This run uses the IHP SG13G2 PDK with a modified .lib file. The gates' delay, capacitance and power values were changed, so the results differ from those of the original IHP SG13G2. The other PDK files (.lef, .gds, wire RC) are unchanged.

**src/rtl/lut_config_loader.sv**
```systemverilog
// lut_config_loader: streams a LUT truth table into a shadow register and commits it atomically
// to the active values bus, with a registered evaluation output z = values[s].
module lut_config_loader #(
   parameter int INPUTS = 4,
   parameter int WIDTH = 1 << INPUTS,
   parameter int WORD = 4,
   localparam int NUM_WORDS = WIDTH / WORD
) (
   input  logic              clk,
   input  logic              rst,
   input  logic              cfg_start,
   input  logic              cfg_abort,
   input  logic              cfg_valid,
   output logic              cfg_ready,
   input  logic [WORD-1:0]   cfg_data,
   output logic              cfg_done,
   output logic              cfg_err,
   output logic              busy,
   output logic [WIDTH-1:0]  values,
   input  logic [INPUTS-1:0] s,
   output logic              z
);
   localparam int CW = NUM_WORDS > 1 ? $clog2(NUM_WORDS) : 1;
   localparam logic [CW-1:0] LAST = CW'(NUM_WORDS - 1);
   localparam logic [1:0] IDLE = 2'd0, LOAD = 2'd1, COMMIT = 2'd2;

   logic [1:0]       state;
   logic [CW-1:0]    cnt;
   logic [WIDTH-1:0] shadow;

   assign cfg_ready = state == LOAD;
   assign busy = state != IDLE;

   always_ff @(posedge clk or posedge rst) begin
      if (rst) begin
         state <= IDLE;
         cnt <= '0;
         shadow <= '0;
         values <= '0;
         z <= 1'b0;
         cfg_done <= 1'b0;
         cfg_err <= 1'b0;
      end else begin
         cfg_done <= state == COMMIT;
         cfg_err <= state == LOAD && cfg_abort;
         z <= values[s];
         if (state == IDLE && cfg_start) begin
            state <= LOAD;
            cnt <= '0;
         end else if (state == LOAD && cfg_abort) begin
            state <= IDLE;
            cnt <= '0;
         end else if (state == LOAD && cfg_valid) begin
            shadow[cnt*WORD +: WORD] <= cfg_data;
            cnt <= cnt == LAST ? '0 : cnt + 1'b1;
            state <= cnt == LAST ? COMMIT : LOAD;
         end else if (state == COMMIT) begin
            values <= shadow;
            state <= IDLE;
         end
      end
   end
endmodule

```
**config.mk**
```make
export PLATFORM = ihp-sg13g2
export DESIGN_NAME = lut_config_loader
export DESIGN_NICKNAME = d
export VERILOG_FILES = /design/src/rtl/lut_config_loader.sv
export SDC_FILE = /design/constraint.sdc
export NUM_CORES = 1
export LEC_CHECK = 0
export BUFFER_PORTS_ARGS = -buffer_cell sg13g2_buf_1
export CORE_MARGIN = 30
export CORE_UTILIZATION = 45
export DETAILED_ROUTE_END_ITERATION = 7
export GPL_ROUTABILITY_DRIVEN = 1
export GPL_TIMING_DRIVEN = 1
export LIB_FILES = /design/modified/sg13g2_stdcell_typ_1p20V_25C.lib
export PLACE_DENSITY = 0.68
export REMOVE_ABC_BUFFERS = 1
export SKIP_LAST_GASP = 1
export SLEW_MARGIN = 20
export SYNTH_ARGS = -nofsm -noshare
export SYNTH_HDL_FRONTEND = slang
export SYNTH_SLANG_ARGS = --single-unit
```
**constraint.sdc**
```tcl
create_clock -name clk -period 3.9 [get_ports clk]
set_input_delay 0.585 -clock clk [delete_from_list [all_inputs] [get_ports clk]]
set_output_delay 0.585 -clock clk [all_outputs]
set_load 0.01 [all_outputs]
```
**ihp-sg13g2_excerpts/config.mk**
```make
# Some lines of ihp-sg13g2/config.mk
# A value set with ?= is a default, which the design's own settings replace.
export DONT_USE_CELLS += \
sg13g2_lgcp_1 \
sg13g2_sighold \
sg13g2_slgcp_1 \
sg13g2_dfrbp_2
export IO_PLACER_V ?= Metal2
export IO_PLACER_H ?= Metal3
export MIN_ROUTING_LAYER    ?= Metal2
export MAX_ROUTING_LAYER    ?= Metal5
```
**ihp-sg13g2_excerpts/tech.lef**
```lef
# Some lines of ihp-sg13g2/lef/sg13g2_tech.lef
LAYER Metal1
  TYPE ROUTING ;
  DIRECTION HORIZONTAL ;
  PITCH 0.42 ;
  WIDTH 0.16 ;
END Metal1
LAYER Metal2
  TYPE ROUTING ;
  DIRECTION VERTICAL ;
  PITCH 0.48 ;
  WIDTH 0.20 ;
END Metal2
LAYER Metal3
  TYPE ROUTING ;
  DIRECTION HORIZONTAL ;
  PITCH 0.42 ;
  WIDTH 0.20 ;
END Metal3
LAYER Metal4
  TYPE ROUTING ;
  DIRECTION VERTICAL ;
  PITCH 0.48 ;
  WIDTH 0.20 ;
END Metal4
LAYER Metal5
  TYPE ROUTING ;
  DIRECTION HORIZONTAL ;
  PITCH 0.42 ;
  WIDTH 0.20 ;
END Metal5
# Some lines of ihp-sg13g2/lef/sg13g2_stdcell.lef
SITE CoreSite
  CLASS CORE ;
  SIZE 0.48 BY 3.78 ;
END CoreSite
```
**ihp-sg13g2_excerpts/setRC.tcl**
```tcl
# Some lines of ihp-sg13g2/setRC.tcl
# kohm/um and pF/um, for estimates until the routed wires are extracted.
set_layer_rc -layer Metal2 -resistance 2.53519E-03 -capacitance 1.69121E-04
set_layer_rc -layer Metal3 -resistance 1.54329E-03 -capacitance 1.82832E-04
set_layer_rc -layer Metal4 -resistance 6.31424E-04 -capacitance 1.66454E-04
set_layer_rc -layer Metal5 -resistance 6.84051E-04 -capacitance 8.57431E-05
set_wire_rc -signal -resistance 2.07259E-03 -capacitance 1.73072E-04
set_wire_rc -clock -resistance 2.48603E-03 -capacitance 1.44812E-04
```
**ihp-sg13g2_excerpts/modified/cells.lib**
```liberty
/* Modified .lib (not the original IHP SG13G2 values) */
/* An excerpt, not the whole library; the values are the modified ones that the flow read. It holds,
   for a selection of cell families, the type with the most instances after synthesis of the first
   run. It also covers part of the worst setup path after layout of the first run. Delay tables are
   given for some arcs of that path, cut to the rows and columns near its slews and loads. Further
   tables are examples, with their first few index points only. Everything else is left out. */
/* /design/modified/sg13g2_stdcell_typ_1p20V_25C.lib (modified) */
library (sg13g2_stdcell_typ_1p20V_25C) {
  delay_model : table_lookup;
  capacitive_load_unit (1,pf);
  leakage_power_unit : "1pW";
  time_unit : "1ns";
  voltage_unit : "1V";
  nom_voltage : 1.2;
  power_lut_template (POWER_7x7ds1) {
    variable_1 : input_transition_time;
    variable_2 : total_output_net_capacitance;
  }
  lu_table_template (TIMING_DELAY_7x7ds1) {
    variable_1 : input_net_transition;
    variable_2 : total_output_net_capacitance;
  }
  power_lut_template (passive_POWER_7x1ds1) {
    variable_1 : input_transition_time;
  }
  cell (sg13g2_a21oi_1) {
    area : 9.072;
    cell_leakage_power : 59.528;
    pin (Y) {
      direction : "output";
      function : "!((A1*A2)+B1)";
      max_capacitance : 0.3;
      timing () {
        related_pin : "A1";
        timing_sense : negative_unate;
        timing_type : combinational;
        cell_rise (TIMING_DELAY_7x7ds1) {
          index_1 ("0.0186, 0.0966");
          index_2 ("0.001, 0.0234, 0.039");
          values ( \
            "0.0473793, 0.18049, 0.271423", \
            "0.0733743, 0.213274, 0.304635" \
          );
        }
      }
    }
    pin (A1) {
      direction : "input";
      capacitance : 0.00434004;
      rise_capacitance : 0.00429972;
      fall_capacitance : 0.00438036;
    }
    pin (A2) {
      direction : "input";
      capacitance : 0.00439127;
      rise_capacitance : 0.00445798;
      fall_capacitance : 0.00432455;
    }
    pin (B1) {
      direction : "input";
      capacitance : 0.00414474;
      rise_capacitance : 0.00424627;
      fall_capacitance : 0.00404322;
    }
  }
  cell (sg13g2_and2_1) {
    area : 9.072;
    cell_leakage_power : 116.969;
    pin (X) {
      direction : "output";
      function : "(A*B)";
      max_capacitance : 0.3;
      timing () {
        related_pin : "A";
        timing_sense : positive_unate;
        timing_type : combinational;
        cell_rise (TIMING_DELAY_7x7ds1) {
          index_1 ("0.0186, 0.0966, 0.174");
          index_2 ("0.001, 0.0234");
          values ( \
            "0.112043, 0.228289", \
            "0.166443, 0.284334", \
            "0.202143, 0.32143" \
          );
        }
      }
    }
    pin (A) {
      direction : "input";
      capacitance : 0.00358501;
      rise_capacitance : 0.00358756;
      fall_capacitance : 0.00358244;
    }
    pin (B) {
      direction : "input";
      capacitance : 0.00357593;
      rise_capacitance : 0.00365119;
      fall_capacitance : 0.00350066;
    }
  }
  cell (sg13g2_buf_1) {
    area : 7.2576;
    pin (X) {
      direction : "output";
      function : "A";
      max_capacitance : 0.3;
      timing () {
        related_pin : "A";
        timing_sense : positive_unate;
        timing_type : combinational;
        cell_rise (TIMING_DELAY_7x7ds1) {
          index_1 ("0.0186, 0.0966, 0.174, 0.3294");
          index_2 ("0.001, 0.0234, 0.039, 0.0648");
          values ( \
            "0.055168, 0.128, 0.176369, 0.256209", \
            "0.0921015, 0.165643, 0.214091, 0.293806", \
            "0.115205, 0.189565, 0.237921, 0.31777", \
            "0.147528, 0.225001, 0.273266, 0.352755" \
          );
        }
      }
    }
    pin (A) {
      direction : "input";
      capacitance : 0.00262553;
      rise_capacitance : 0.00265957;
      fall_capacitance : 0.0025915;
    }
  }
  cell (sg13g2_buf_4) {
    area : 14.5152;
    cell_leakage_power : 226.027;
    pin (X) {
      direction : "output";
      function : "A";
      max_capacitance : 1.2;
    }
    pin (A) {
      direction : "input";
      capacitance : 0.00429449;
      rise_capacitance : 0.00447667;
      fall_capacitance : 0.00411233;
    }
  }
  cell (sg13g2_dfrbpq_1) {
    area : 48.9888;
    cell_leakage_power : 530.937;
    pin (Q) {
      direction : "output";
      function : "IQ";
      max_capacitance : 0.3;
      timing () {
        related_pin : "CLK";
        timing_sense : non_unate;
        timing_type : rising_edge;
        cell_rise (TIMING_DELAY_7x7ds1) {
          index_1 ("0.0186, 0.0966");
          index_2 ("0.001, 0.0234, 0.039");
          values ( \
            "0.192264, 0.272514, 0.325793", \
            "0.238476, 0.319433, 0.372855" \
          );
        }
      }
    }
    pin (CLK) {
      direction : "input";
      capacitance : 0.0034621;
      rise_capacitance : 0.00371169;
      fall_capacitance : 0.00317091;
      internal_power () {
        rise_power (passive_POWER_7x1ds1) {
          index_1 ("0.0186, 0.0966");
          values ( \
            "0.0169016, 0.0163106" \
          );
        }
      }
    }
    pin (D) {
      direction : "input";
      capacitance : 0.00177452;
      rise_capacitance : 0.00176191;
      fall_capacitance : 0.00178715;
    }
    pin (RESET_B) {
      direction : "input";
      capacitance : 0.00635832;
      rise_capacitance : 0.00637074;
      fall_capacitance : 0.00634798;
    }
    ff (IQ,IQN) {
      clear : "RESET_B'";
      clocked_on : "CLK";
      next_state : "D";
    }
  }
  cell (sg13g2_inv_1) {
    area : 5.4432;
    cell_leakage_power : 35.9118;
    pin (Y) {
      direction : "output";
      function : "!(A)";
      max_capacitance : 0.3;
      timing () {
        related_pin : "A";
        timing_sense : negative_unate;
        timing_type : combinational;
        cell_rise (TIMING_DELAY_7x7ds1) {
          index_1 ("0.0186, 0.0966, 0.174");
          index_2 ("0.001, 0.0234, 0.039");
          values ( \
            "0.0289962, 0.119705, 0.180673", \
            "0.0561651, 0.179604, 0.243002", \
            "0.0697376, 0.227052, 0.297844" \
          );
        }
      }
    }
    pin (A) {
      direction : "input";
      capacitance : 0.00301082;
      rise_capacitance : 0.00306516;
      fall_capacitance : 0.0029565;
    }
  }
  cell (sg13g2_mux2_1) {
    area : 18.144;
    cell_leakage_power : 253.729;
    pin (X) {
      direction : "output";
      function : "(!S*A0)+(S*A1)";
      max_capacitance : 0.3;
      timing () {
        related_pin : "A0";
        timing_sense : positive_unate;
        timing_type : combinational;
        cell_rise (TIMING_DELAY_7x7ds1) {
          index_1 ("0.0186, 0.0966, 0.174");
          index_2 ("0.001, 0.0234, 0.039");
          values ( \
            "0.0676534, 0.128128, 0.16614", \
            "0.0980647, 0.158824, 0.196918", \
            "0.118759, 0.180283, 0.2185" \
          );
        }
      }
      internal_power () {
        related_pin : "S";
        rise_power (POWER_7x7ds1) {
          index_1 ("0.0186, 0.0966, 0.174");
          index_2 ("0.001, 0.0234");
          values ( \
            "0.0121629, 0.0126729", \
            "0.0120405, 0.0125246", \
            "0.0119987, 0.0123879" \
          );
        }
      }
    }
    pin (A0) {
      direction : "input";
      capacitance : 0.00308641;
      rise_capacitance : 0.00313354;
      fall_capacitance : 0.00303927;
    }
    pin (A1) {
      direction : "input";
      capacitance : 0.00320192;
      rise_capacitance : 0.00324886;
      fall_capacitance : 0.00315498;
    }
    pin (S) {
      direction : "input";
      capacitance : 0.00560584;
      rise_capacitance : 0.00565721;
      fall_capacitance : 0.00555447;
    }
  }
  cell (sg13g2_nand2b_1) {
    area : 9.072;
    cell_leakage_power : 119.615;
    pin (Y) {
      direction : "output";
      function : "!(!A_N*B)";
      max_capacitance : 0.3;
      timing () {
        related_pin : "A_N";
        timing_sense : positive_unate;
        timing_type : combinational;
        cell_rise (TIMING_DELAY_7x7ds1) {
          index_1 ("0.0186, 0.0966, 0.174");
          index_2 ("0.001, 0.0234");
          values ( \
            "0.0651124, 0.146954", \
            "0.106801, 0.189356", \
            "0.133094, 0.216404" \
          );
        }
      }
    }
    pin (A_N) {
      direction : "input";
      capacitance : 0.00286999;
      rise_capacitance : 0.00290829;
      fall_capacitance : 0.00283169;
    }
    pin (B) {
      direction : "input";
      capacitance : 0.00387247;
      rise_capacitance : 0.00402395;
      fall_capacitance : 0.00372101;
    }
  }
  cell (sg13g2_nor4_2) {
    area : 21.7728;
    cell_leakage_power : 223.479;
    pin (Y) {
      direction : "output";
      function : "!(A+B+C+D)";
      max_capacitance : 0.6;
      timing () {
        related_pin : "A";
        timing_sense : negative_unate;
        timing_type : combinational;
        cell_rise (TIMING_DELAY_7x7ds1) {
          index_1 ("0.0186, 0.0966");
          index_2 ("0.001, 0.0468");
          values ( \
            "0.100084, 0.347503", \
            "0.122994, 0.370908" \
          );
        }
      }
      internal_power () {
        related_pin : "D";
        rise_power (POWER_7x7ds1) {
          index_1 ("0.0186, 0.0966, 0.174");
          index_2 ("0.001, 0.0468");
          values ( \
            "0.00944597, 0.0102701", \
            "0.009036, 0.00965546", \
            "0.00937749, 0.00947647" \
          );
        }
      }
    }
    pin (A) {
      direction : "input";
      capacitance : 0.00575888;
      rise_capacitance : 0.00569235;
      fall_capacitance : 0.0058254;
    }
    pin (B) {
      direction : "input";
      capacitance : 0.00571716;
      rise_capacitance : 0.00569981;
      fall_capacitance : 0.0057345;
    }
    pin (C) {
      direction : "input";
      capacitance : 0.00567206;
      rise_capacitance : 0.00570015;
      fall_capacitance : 0.00564397;
    }
    pin (D) {
      direction : "input";
      capacitance : 0.00553397;
      rise_capacitance : 0.00571868;
      fall_capacitance : 0.00534926;
    }
  }
  cell (sg13g2_o21ai_1) {
    area : 9.072;
    cell_leakage_power : 97.5128;
    pin (Y) {
      direction : "output";
      function : "!((A1+A2)*B1)";
      max_capacitance : 0.3;
      timing () {
        related_pin : "A1";
        timing_sense : negative_unate;
        timing_type : combinational;
        cell_rise (TIMING_DELAY_7x7ds1) {
          index_1 ("0.0186, 0.0966");
          index_2 ("0.001, 0.0234, 0.039");
          values ( \
            "0.0721888, 0.241517, 0.357463", \
            "0.102976, 0.276515, 0.392766" \
          );
        }
      }
    }
    pin (A1) {
      direction : "input";
      capacitance : 0.00367499;
      rise_capacitance : 0.00377596;
      fall_capacitance : 0.00357402;
    }
    pin (A2) {
      direction : "input";
      capacitance : 0.00364125;
      rise_capacitance : 0.00384502;
      fall_capacitance : 0.00343749;
    }
    pin (B1) {
      direction : "input";
      capacitance : 0.0034985;
      rise_capacitance : 0.00359659;
      fall_capacitance : 0.00340041;
    }
  }
  cell (sg13g2_or2_1) {
    area : 9.072;
    cell_leakage_power : 82.7244;
    pin (X) {
      direction : "output";
      function : "(A+B)";
      max_capacitance : 0.3;
      timing () {
        related_pin : "B";
        timing_sense : positive_unate;
        timing_type : combinational;
        cell_rise (TIMING_DELAY_7x7ds1) {
          index_1 ("0.174, 0.3294");
          index_2 ("0.001, 0.0234");
          values ( \
            "0.122884, 0.199452", \
            "0.156661, 0.237185" \
          );
        }
      }
    }
    pin (A) {
      direction : "input";
      capacitance : 0.00241938;
      rise_capacitance : 0.00241011;
      fall_capacitance : 0.00242863;
    }
    pin (B) {
      direction : "input";
      capacitance : 0.00225118;
      rise_capacitance : 0.00230198;
      fall_capacitance : 0.00220036;
    }
  }
  cell (sg13g2_xor2_1) {
    area : 14.5152;
    cell_leakage_power : 125.676;
    pin (X) {
      direction : "output";
      function : "(A^B)";
      max_capacitance : 0.3;
      timing () {
        related_pin : "A";
        timing_sense : non_unate;
        timing_type : combinational;
        cell_rise (TIMING_DELAY_7x7ds1) {
          index_1 ("0.0186, 0.0966");
          index_2 ("0.001, 0.0234");
          values ( \
            "0.0516791, 0.167787", \
            "0.0768588, 0.196915" \
          );
        }
      }
    }
    pin (A) {
      direction : "input";
      capacitance : 0.00677942;
      rise_capacitance : 0.00686011;
      fall_capacitance : 0.00669872;
    }
    pin (B) {
      direction : "input";
      capacitance : 0.00606002;
      rise_capacitance : 0.00615579;
      fall_capacitance : 0.00596425;
    }
  }
}
```
# results with the modified .lib
The excerpt's cells in the synthesized netlist of the first run
Cells by type: dfrbpq_1 (number 39, total area 1910.6 sq um); mux2_1 (number 34, total area 616.9 sq um); inv_1 (number 5, total area 27.2 sq um); nor4_2 (number 4, total area 87.1 sq um); a21oi_1 (number 4, total area 36.3 sq um); buf_4 (number 2, total area 29.0 sq um); nand2b_1 (number 2, total area 18.1 sq um); or2_1 (number 2, total area 18.1 sq um); xor2_1 (number 1, total area 14.5 sq um); and2_1 (number 1, total area 9.1 sq um); o21ai_1 (number 1, total area 9.1 sq um); types not in the excerpt (10) (number 15, total area 330.2 sq um); all cells (number 110, total area 3106.3 sq um).

Slew, load and delay along the final worst setup path of the first run
Loads are pin plus wire capacitance. Wire resistance can move a delay away from a plain table lookup.

Path type: register to output. Launch clock arrival: 0.2527 ns.

Arcs: dfrbpq_1 (arc CLK to Q, transitions rise to rise, input wire delay 0.0000 ns, slew at the input 0.0490 ns, fanout 6, load capacitance 0.0370 pF, cell delay 0.3368 ns, arrival at the output 0.5896 ns); buf_1 (arc A to X, transitions rise to rise, input wire delay 0.0007 ns, slew at the input 0.1908 ns, fanout 8, load capacitance 0.0378 pF, cell delay 0.2376 ns, arrival at the output 0.8278 ns); or2_1 (arc B to X, transitions rise to rise, input wire delay 0.0007 ns, slew at the input 0.1773 ns, fanout 1, load capacitance 0.0040 pF, cell delay 0.1337 ns, arrival at the output 0.9622 ns); buf_1 (arc A to X, transitions rise to rise, input wire delay 0.0000 ns, slew at the input 0.0370 ns, fanout 1, load capacitance 0.0166 pF, cell delay 0.1146 ns, arrival at the output 1.0768 ns).

Data arrival time: 1.0770 ns. Data required time: 3.3150 ns. Setup slack: 2.2380 ns.

# results with the modified .lib
==> impl_metrics.py, run 1 <==
metrics = {
    "synthesis": {
        "syn_area_sq_um": 3110,
        "synth_area_leaders": "dfrbpq_1 62%, mux2_1 20%, mux4_1 6.1%",
        "synth_warnings": 1,
        "synth_cell_type_count": 21,
        "syn_area_per_cell_sq_um": 28.2,
        "synth_top_area_share_pct": 61.5,
        "syn_inst": 110,
        "synth_top_area_cell": "dfrbpq_1",
        "yosysSeqAreaShare_pct": 61.5,
        "yosys_register_bits": 39,
    },
    "place": {
        "io_buffers": 33,
        "dp.cells": 148,
        "dp_worst_setup_slack_ns": 2.21,
        "hpwlAfterDp_um": 4150,
        "routabilityCongestion": 0.515,
    },
    "sta": {
        "final_hold_viol_count": 0,
        "whs_ns": 0.358,
        "max_freq_mhz": 602,
        "setup_tns_ns": 0,
        "fin_ws_ns": 2.24,
        "slew_viol_final": 0,
        "skew_ns": 0.00694,
        "drv_fanout": 0,
        "finalSetupViolCount": 0,
        "fin_crit_sh_pct": 42.6,
        "final.min_clock_period_ns": 1.66,
        "worst_slew_pin_slew_ns": 0.338,
        "slew_headroom_pct": 86.5,
        "rsz0062_at_grt": "false",
    },
    "floorplan": {
        "start_util_pct": 47.4,
        "die_area_sq_um": 20500,
        "taps": 0,
        "ios": 34,
        "die_x_um": 143,
        "coreArea_sq_um": 6550,
        "fp.dieH_um": 143,
        "rows": 21,
    },
    "drt": {
        "vias_per_cell": 6.20,
        "vias": 980,
        "ant_nets": 0,
        "post-route-drc-count": 0,
        "drt_wl_total_um": 5120,
        "drt-pass1-iter-count": 4,
        "drt_iter0_drc": 67,
        "wire_per_inst_um": 32.4,
    },
    "clocking": {
        "cts_setup_buffers": 0,
        "max-clock-path-buffers": 2,
        "htreeDepth": 3,
        "clkSlewWorstSetupHoldPaths_ns": 0.05,
        "clk_latency_ns": 0.26,
        "cts_resized": 0,
        "cts_root_buf": "buf_4",
        "tritoncts": "built",
        "cts_buffers": 9,
        "cts_sinks": 39,
        "postCtsHoldBufs": 0,
    },
    "run_status": {
        "status": "completed",
    },
    "global_route": {
        "grt_antenna_before_repair": 0,
        "grt_pass1_vias": 1111,
        "gr-total-overflow": 0,
        "grt_pass1_wl_um": 7680,
        "top_usage_layer": "Metal2",
        "grtUsageTotal_pct": 3.61,
        "grtUsagemetal2_pct": 9.18,
        "grt_use_metal4_pct": 0,
        "grt_max_degree": 9,
        "gr-usage-metal3_pct": 5.67,
    },
    "final_layout": {
        "n_antenna_cell": 0,
        "multi_input_area_sq_um": 1090,
        "fin_cells": 158,
        "syn_to_final_growth_pct": 11.6,
        "n_fill_cell": 351,
        "final_cell_mix": "42 x buf_1, 39 x dfrbpq_1, 34 x mux2_1",
        "drive_gt1_share_pct": 10.1,
        "nets": 172,
        "regArea_sq_um": 1910,
        "final_common_cell": "buf_1",
    },
    "min_path": {
        "hp-class": "reg2reg",
    },
    "setup_path": {
        "worstSetupEndpointType": "output port",
        "critical_path_class": "reg2out",
        "cp-start-kind": "register",
        "arrival_ns": 1.08,
        "cp.required_ns": 3.31,
        "crit_fanout": 8,
    },
    "run": {
        "drv_cap": 0,
    },
    "pwr": {
        "p_leak_nw": 141,
        "p_per_area_nw_per_um2": 391,
        "max-vdd-ir-drop_v": 0.00290,
    },
}
## synthesized netlist by cell type
cell type / n
a21oi_1: 4
buf_16: 1
o21ai_1: 1
and2_1: 1
nor2b_1: 1
nand2_1: 1
dfrbpq_1: 39
mux4_1: 5
nand2b_2: 1
a21o_1: 1
mux2_1: 34
nand2b_1: 2
nand3_1: 2
nand3b_1: 1
xor2_1: 1
buf_4: 2
nor4_2: 4
or2_1: 2
buf_2: 1
inv_1: 5
nand2_2: 1
## report_power, final
part           total [mW]  internal, mW  switching [mW]
clock network       0.204         0.108          0.0960
registers            1.03         0.994          0.0331
logic               0.124        0.0809          0.0430
## cell type report
class,count,share of cell area (%)
timing repair buffer,42,8.79
inverter,5,0.785
multi-input combinational,62,31.3
clock buffer,10,4.03
sequential,39,55.1
## stage by stage
| step | power, mW | area, sq um | util [%] |
|---|---|---|---|
| floorplan | 1.12 | 3020 | - |
| global placement | 1.16 | 3330 | 50.8 |
| detailed placement | 1.17 | 3330 | 50.8 |
| CTS | 1.36 | 3470 | 52.9 |
| global route | 1.39 | 3470 | 52.9 |
| finish | 1.36 | 3470 | 52.9 |
## path summary, 6_finish.rpt
kind | start | depth (start not counted) | slack [ns] | end
max reg2reg | cnt[1] | 3 | 2.68 | shadow[13]
min in group asynchronous | rst | 2 | 0.77 | shadow[4]
max in group asynchronous | rst | 4 | 2.48 | values[4]
min reg2reg | shadow[13] | 1 | 0.36 | values[13]
max | state[1] | 3 | 2.24 | busy
min | shadow[13] | 1 | 0.36 | values[13]
## per-layer routing
metal   vias up  wire length (um)
Metal1      531                 -
Metal2      437              2730
Metal3       10              2310
Metal4        2                69
Metal5        -                 6
## registers in the layout (all words and copies together), names as in the netlist
signal / cells
shadow: 16
values: 16
cnt: 2
state: 2
cfg_done: 1
cfg_err: 1
z: 1
## worst max-delay path, cell delays in order (launching register included)
cell      delay (ns)
dfrbpq_1        0.34
buf_1           0.24
or2_1           0.13
buf_1           0.11
## cell families after synthesis
group	count (synthesis)	share of synthesized area (%)
XOR/XNOR	1	0.467
buffers and inverters	9	3.56
AO/OA/AOI/OAI	6	1.87
AND/OR/NAND/NOR	16	6.60
flip-flops	39	61.5
multiplexers	39	26.0
No activity file was read; power rests on OpenSTA's default activity.
==> inputs of run 2 (changes only) <==
--- a/config.mk
+++ b/config.mk
@@ -12,7 +12,7 @@
 export GPL_ROUTABILITY_DRIVEN = 1
 export GPL_TIMING_DRIVEN = 1
 export LIB_FILES = /design/modified/sg13g2_stdcell_typ_1p20V_25C.lib
-export PLACE_DENSITY = 0.68
+export PLACE_DENSITY = 0.71
 export REMOVE_ABC_BUFFERS = 1
 export SKIP_LAST_GASP = 1
 export SLEW_MARGIN = 20
==> constraint.sdc (replaced) <==
create_clock -name clk -period 1.4 [get_ports clk]
set_input_delay 0.21 -clock clk [delete_from_list [all_inputs] [get_ports clk]]
set_output_delay 0.21 -clock clk [all_outputs]
set_load 0.01 [all_outputs]
# results with the modified .lib
==> run 2 against run 1 <==
  * Die area stayed put
  * Worst hold slack worse by 0.21 ns
  * Final area is 0.26% higher
  * First-iteration DRC count is 31% lower
  * Setup slack worse by 2.1 ns
  * Combinational power grew to 2.8 times the previous value
  * Utilization is 0.14 points higher
  * Sequential share of layout area is 0.14 points lower
  * Critical path depth stayed put
  * Largest power group unchanged
  * Highest routed layer is now Metal4
==> impl_metrics.py, run 2 (same netlist as run 1, synthesis figures left out) <==
metrics = {
    "sta": {
        "fin_crit_sh_pct": 90.9,
        "slew_headroom_pct": 86.7,
        "whs_ns": 0.148,
        "final_hold_viol_count": 0,
        "max_freq_mhz": 786,
        "fin_ws_ns": 0.128,
        "slew_viol_final": 0,
        "drv_fanout": 0,
        "skew_ns": 0.00231,
        "setup_tns_ns": 0,
        "worst_slew_pin_slew_ns": 0.333,
        "rsz0062_at_grt": "false",
        "finalSetupViolCount": 0,
        "final.min_clock_period_ns": 1.27,
    },
    "final_layout": {
        "n_antenna_cell": 0,
        "biggestRegsByFlops": "shadow (16), values (16)",
        "design_area_sq_um": 3480,
        "utilization_pct": 53.0,
        "syn_to_final_growth_pct": 11.9,
        "fin_cells": 159,
        "final_cell_mix": "42 x buf_1, 39 x dfrbpq_1, 34 x mux2_1",
        "nets": 173,
        "final_common_cell": "buf_1",
        "drive_gt1_share_pct": 10.7,
    },
    "setup_path": {
        "crit_buf_inv": 2,
        "r2r_setup_slack_ns": 0.22,
        "crit_top_cell": "buf_1",
        "ff2ff_path_depth": 3,
        "slowest_stage": "dfrbpq_1",
        "critical_path_class": "reg2out",
        "rr_endpoint": "shadow[13]",
        "critPathTopFamily": "flip-flops",
        "crit_fanout": 7,
        "worstSetupEndpointType": "output port",
        "cp-start-kind": "register",
        "cp.required_ns": 1.19,
        "max_stage_delay_ns": 0.36,
        "arrival_ns": 1.06,
        "path_cells": "buf_1 > or2_1 > buf_1",
        "reg2reg_from": "cnt[1]",
    },
    "place": {
        "routabilityCongestion": 0.503,
        "io_buffers": 33,
        "dp_worst_setup_slack_ns": 0.198,
        "dp.cells": 149,
        "hpwlAfterDp_um": 4300,
        "postPlaceCellArea_sq_um": 3340,
    },
    "min_path": {
        "hp-class": "in2reg",
        "holdPathEnd": "z",
        "hp-start": "s[3]",
        "hold_depth": 2,
    },
    "global_route": {
        "gr-total-overflow": 0,
        "grtUsageTotal_pct": 3.60,
        "grt_pass1_wl_um": 7810,
        "grt_antenna_before_repair": 0,
        "grt_max_degree": 9,
        "grt_pass1_vias": 1106,
    },
    "floorplan": {
        "fp.dieH_um": 143,
        "die_x_um": 143,
        "start_util_pct": 47.4,
        "taps": 0,
        "rows": 21,
        "die_area_sq_um": 20500,
        "coreArea_sq_um": 6550,
        "ios": 34,
    },
    "clocking": {
        "cts_setup_buffers": 0,
        "postCtsHoldBufs": 0,
        "max-clock-path-buffers": 2,
        "htreeDepth": 3,
        "clkSlewWorstSetupHoldPaths_ns": 0.05,
        "cts_resized": 0,
        "cts_root_buf": "buf_4",
        "tritoncts": "built",
        "clk_latency_ns": 0.26,
        "cts_sinks": 39,
        "cts_buffers": 9,
    },
    "pwr": {
        "total_power_mw": 3.79,
        "max-vdd-ir-drop_v": 0.00304,
        "p_per_area_nw_per_um2": 1090,
        "p_leak_nw": 141,
    },
    "drt": {
        "post-route-drc-count": 0,
        "wl_metal3_um": 2380,
        "vias_per_cell": 6.43,
        "wire_per_inst_um": 32.8,
        "drt-pass1-iter-count": 4,
        "ant_nets": 0,
        "vias": 1023,
        "wirelength_metal2_um": 2820,
        "drt_iter0_drc": 46,
        "drt_wl_total_um": 5220,
        "wl_metal4_um": 23,
    },
    "run_status": {
        "status": "completed",
    },
    "run": {
        "drv_cap": 0,
    },
}
-- run 2: changes by cell type in the layout (fill, tap and decap cells not counted), sizes merged --
| cell | before | now |
|---|---|---|
| buf | 52 | 53 |
-- run 2: power by group --
group | internal [mW] | total, mW | switching [mW]
combinational | 0.226 | 0.348 | 0.122
clock | 0.301 | 0.570 | 0.269
sequential | 2.77 | 2.87 | 0.0997
total | 3.30 | 3.79 | 0.490
-- run 2: worst max-delay path by stage --
| stage | startpoint | endpoint | slack, ns | cells after the start |
|---|---|---|---|---|
| floorplan | rst | cfg_done | -0.32 | 1 |
| global placement | cnt[1] | shadow[12] | 0.26 | 3 |
| detailed placement | rst | shadow[14] | 0.20 | 4 |
| CTS | state[1] | busy | 0.12 | 3 |
| global route | state[0] | cfg_ready | 0.05 | 3 |
| finish | state[1] | busy | 0.13 | 3 |
-- run 2: cell type report --
type | instances | area, sq um
Fill cell | 344 | 3080
Sequential cell | 39 | 1910
Inverter | 5 | 27.2
Clock buffer | 10 | 140
Timing Repair Buffer | 43 | 314
Multi-Input combinational cell | 62 | 1090
-- run 2: worst register-to-register path, stage by stage, from the launching register on --
cell and delay, ns:
dfrbpq_1 0.31, inv_1 0.19, nor4_2 0.34, mux2_1 0.20
-- run 2: metal layers --
layer | track usage [%] | vias to the layer above | part of all wire, %
Metal4 | 0 | 0 | 0.44
Metal1 | - | 535 | -
Metal2 | 8.79 | 480 | 54
Metal5 | 0 | - | 0
Metal3 | 5.94 | 8 | 46
==> inputs of run 3 (changes only) <==
==> constraint.sdc (replaced) <==
create_clock -name clk -period 1.4 [get_ports clk]
set_input_delay 0.07 -clock clk [delete_from_list [all_inputs] [get_ports clk]]
set_output_delay 0.07 -clock clk [all_outputs]
set_load 0.01 [all_outputs]
# results with the modified .lib
==> run 3 against run 2 <==
  * Worst hold slack got worse by 0.14 ns
  * Maximum frequency increased by 12%
  * Clock power about the same
  * Via count decreased by 3.5%
  * Final area increased by 0.31%
  * Non-clock buffer count increased by 1
  * Setup slack improved by 0.14 ns
  * Critical path type is now reg2reg
==> impl_metrics.py, run 3 (same netlist as run 1, synthesis figures left out) <==
metrics = {
    "run_status": {
        "status": "completed",
    },
    "place": {
        "postPlaceCellArea_sq_um": 3350,
        "io_buffers": 33,
        "hpwlAfterDp_um": 4320,
        "routabilityCongestion": 0.504,
    },
    "global_route": {
        "grt_pass1_vias": 1073,
        "gr-total-overflow": 0,
        "grtUsageTotal_pct": 3.61,
        "grt_pass1_wl_um": 7860,
        "grt_max_degree": 9,
        "grt_antenna_before_repair": 0,
    },
    "clocking": {
        "postCtsHoldBufs": 0,
        "cts_sinks": 39,
        "max-clock-path-buffers": 2,
        "clkSlewWorstSetupHoldPaths_ns": 0.05,
        "tritoncts": "built",
        "htreeDepth": 3,
        "cts_resized": 0,
        "cts_buffers": 9,
        "cts_root_buf": "buf_4",
        "cts_setup_buffers": 0,
        "clk_latency_ns": 0.26,
    },
    "sta": {
        "skew_ns": 0.00560,
        "final_hold_viol_count": 0,
        "slew_headroom_pct": 87.7,
        "max_freq_mhz": 881,
        "slew_viol_final": 0,
        "finalSetupViolCount": 0,
        "worst_slew_pin_slew_ns": 0.308,
        "drv_fanout": 0,
        "rsz0062_at_grt": "false",
        "final.min_clock_period_ns": 1.14,
        "fin_crit_sh_pct": 81.1,
    },
    "drt": {
        "wl_metal4_um": 10,
        "vias_per_cell": 6.17,
        "wl_metal3_um": 2340,
        "drt-pass1-iter-count": 3,
        "wire_per_inst_um": 33.0,
        "ant_nets": 0,
        "wirelength_metal2_um": 2930,
        "vias": 987,
        "post-route-drc-count": 0,
        "drt_iter0_drc": 46,
        "drt_wl_total_um": 5280,
    },
    "final_layout": {
        "n_antenna_cell": 0,
        "drive_gt1_share_pct": 11.9,
        "design_area_sq_um": 3490,
        "nets": 174,
        "final_cell_mix": "41 x buf_1, 39 x dfrbpq_1, 34 x mux2_1",
        "final_common_cell": "buf_1",
        "utilization_pct": 53.2,
        "syn_to_final_growth_pct": 12.3,
        "biggestRegsByFlops": "shadow (16), values (16)",
    },
    "setup_path": {
        "critPathTopFamily": "flip-flops",
        "critical_path_class": "reg2reg",
        "max_stage_delay_ns": 0.31,
        "cp-start-kind": "register",
        "crit_fanout": 6,
        "ff2ff_path_depth": 3,
        "arrival_ns": 1.26,
        "cp.required_ns": 1.52,
        "worstSetupEndpointType": "register",
        "crit_buf_inv": 1,
        "cp_num_cells": 3,
        "path_cells": "inv_1 > nor4_2 > mux2_1",
        "slowest_stage": "dfrbpq_1",
    },
    "min_path": {
        "hp-class": "in2reg",
        "hold_depth": 2,
    },
    "pwr": {
        "p_per_area_nw_per_um2": 1090,
        "p_leak_nw": 142,
        "total_power_mw": 3.79,
        "max-vdd-ir-drop_v": 0.00412,
    },
    "run": {
        "drv_cap": 0,
    },
    "floorplan": {
        "fp.dieH_um": 143,
        "rows": 21,
        "die_x_um": 143,
        "die_area_sq_um": 20500,
        "taps": 0,
        "coreArea_sq_um": 6550,
        "ios": 34,
        "start_util_pct": 47.4,
    },
}
[run 3: metal layers]
metal / vias to the layer above / share of wire (%) / global-route usage, %
Metal2: 444 / 56 / 9.08
Metal5: - / 0 / 0
Metal4: 0 / 0.19 / 0
Metal1: 539 / - / -
Metal3: 4 / 44 / 5.74
[run 3: cell type report]
type / instances / area [sq um]
fill: 338 / 3070
sequential: 39 / 1910
multi-input combinational: 62 / 1090
timing repair buffer: 44 / 325
clock buffer: 10 / 140
inverter: 5 / 27.2
[run 3: where the power goes]
part | internal (mW) | total [mW] | switching (mW)
combinational | 0.227 | 0.346 | 0.119
clock | 0.302 | 0.573 | 0.271
sequential | 2.77 | 2.87 | 0.105
total | 3.30 | 3.79 | 0.495
[run 3: path summary, 6_finish.rpt]
| check | startpoint | to | slack (ns) |
|---|---|---|---|
| max reg2reg | cnt[1] | shadow[15] | 0.26 |
| max in group asynchronous | rst | values[11] | 0.78 |
| min | s[3] | z | 0.01 |
| max | cnt[1] | shadow[15] | 0.26 |
| min in group asynchronous | rst | values[8] | 0.30 |
| min reg2reg | shadow[9] | shadow[9] | 0.36 |
[run 3: through the flow]
| stage | worst slack, ns | hold WS (ns) | TNS, ns | cells |
|---|---|---|---|---|
| after floorplan | -0.181 | 0.192 | -7.07 | 106 |
| after global placement | 0.324 | 0.274 | 0 | 150 |
| after detailed placement | 0.267 | 0.280 | 0 | 150 |
| after CTS | 0.254 | 0.00849 | 0 | 160 |
| after global routing | 0.187 | 0.00319 | 0 | 160 |
| final | 0.264 | 0.00981 | 0 | 160 |
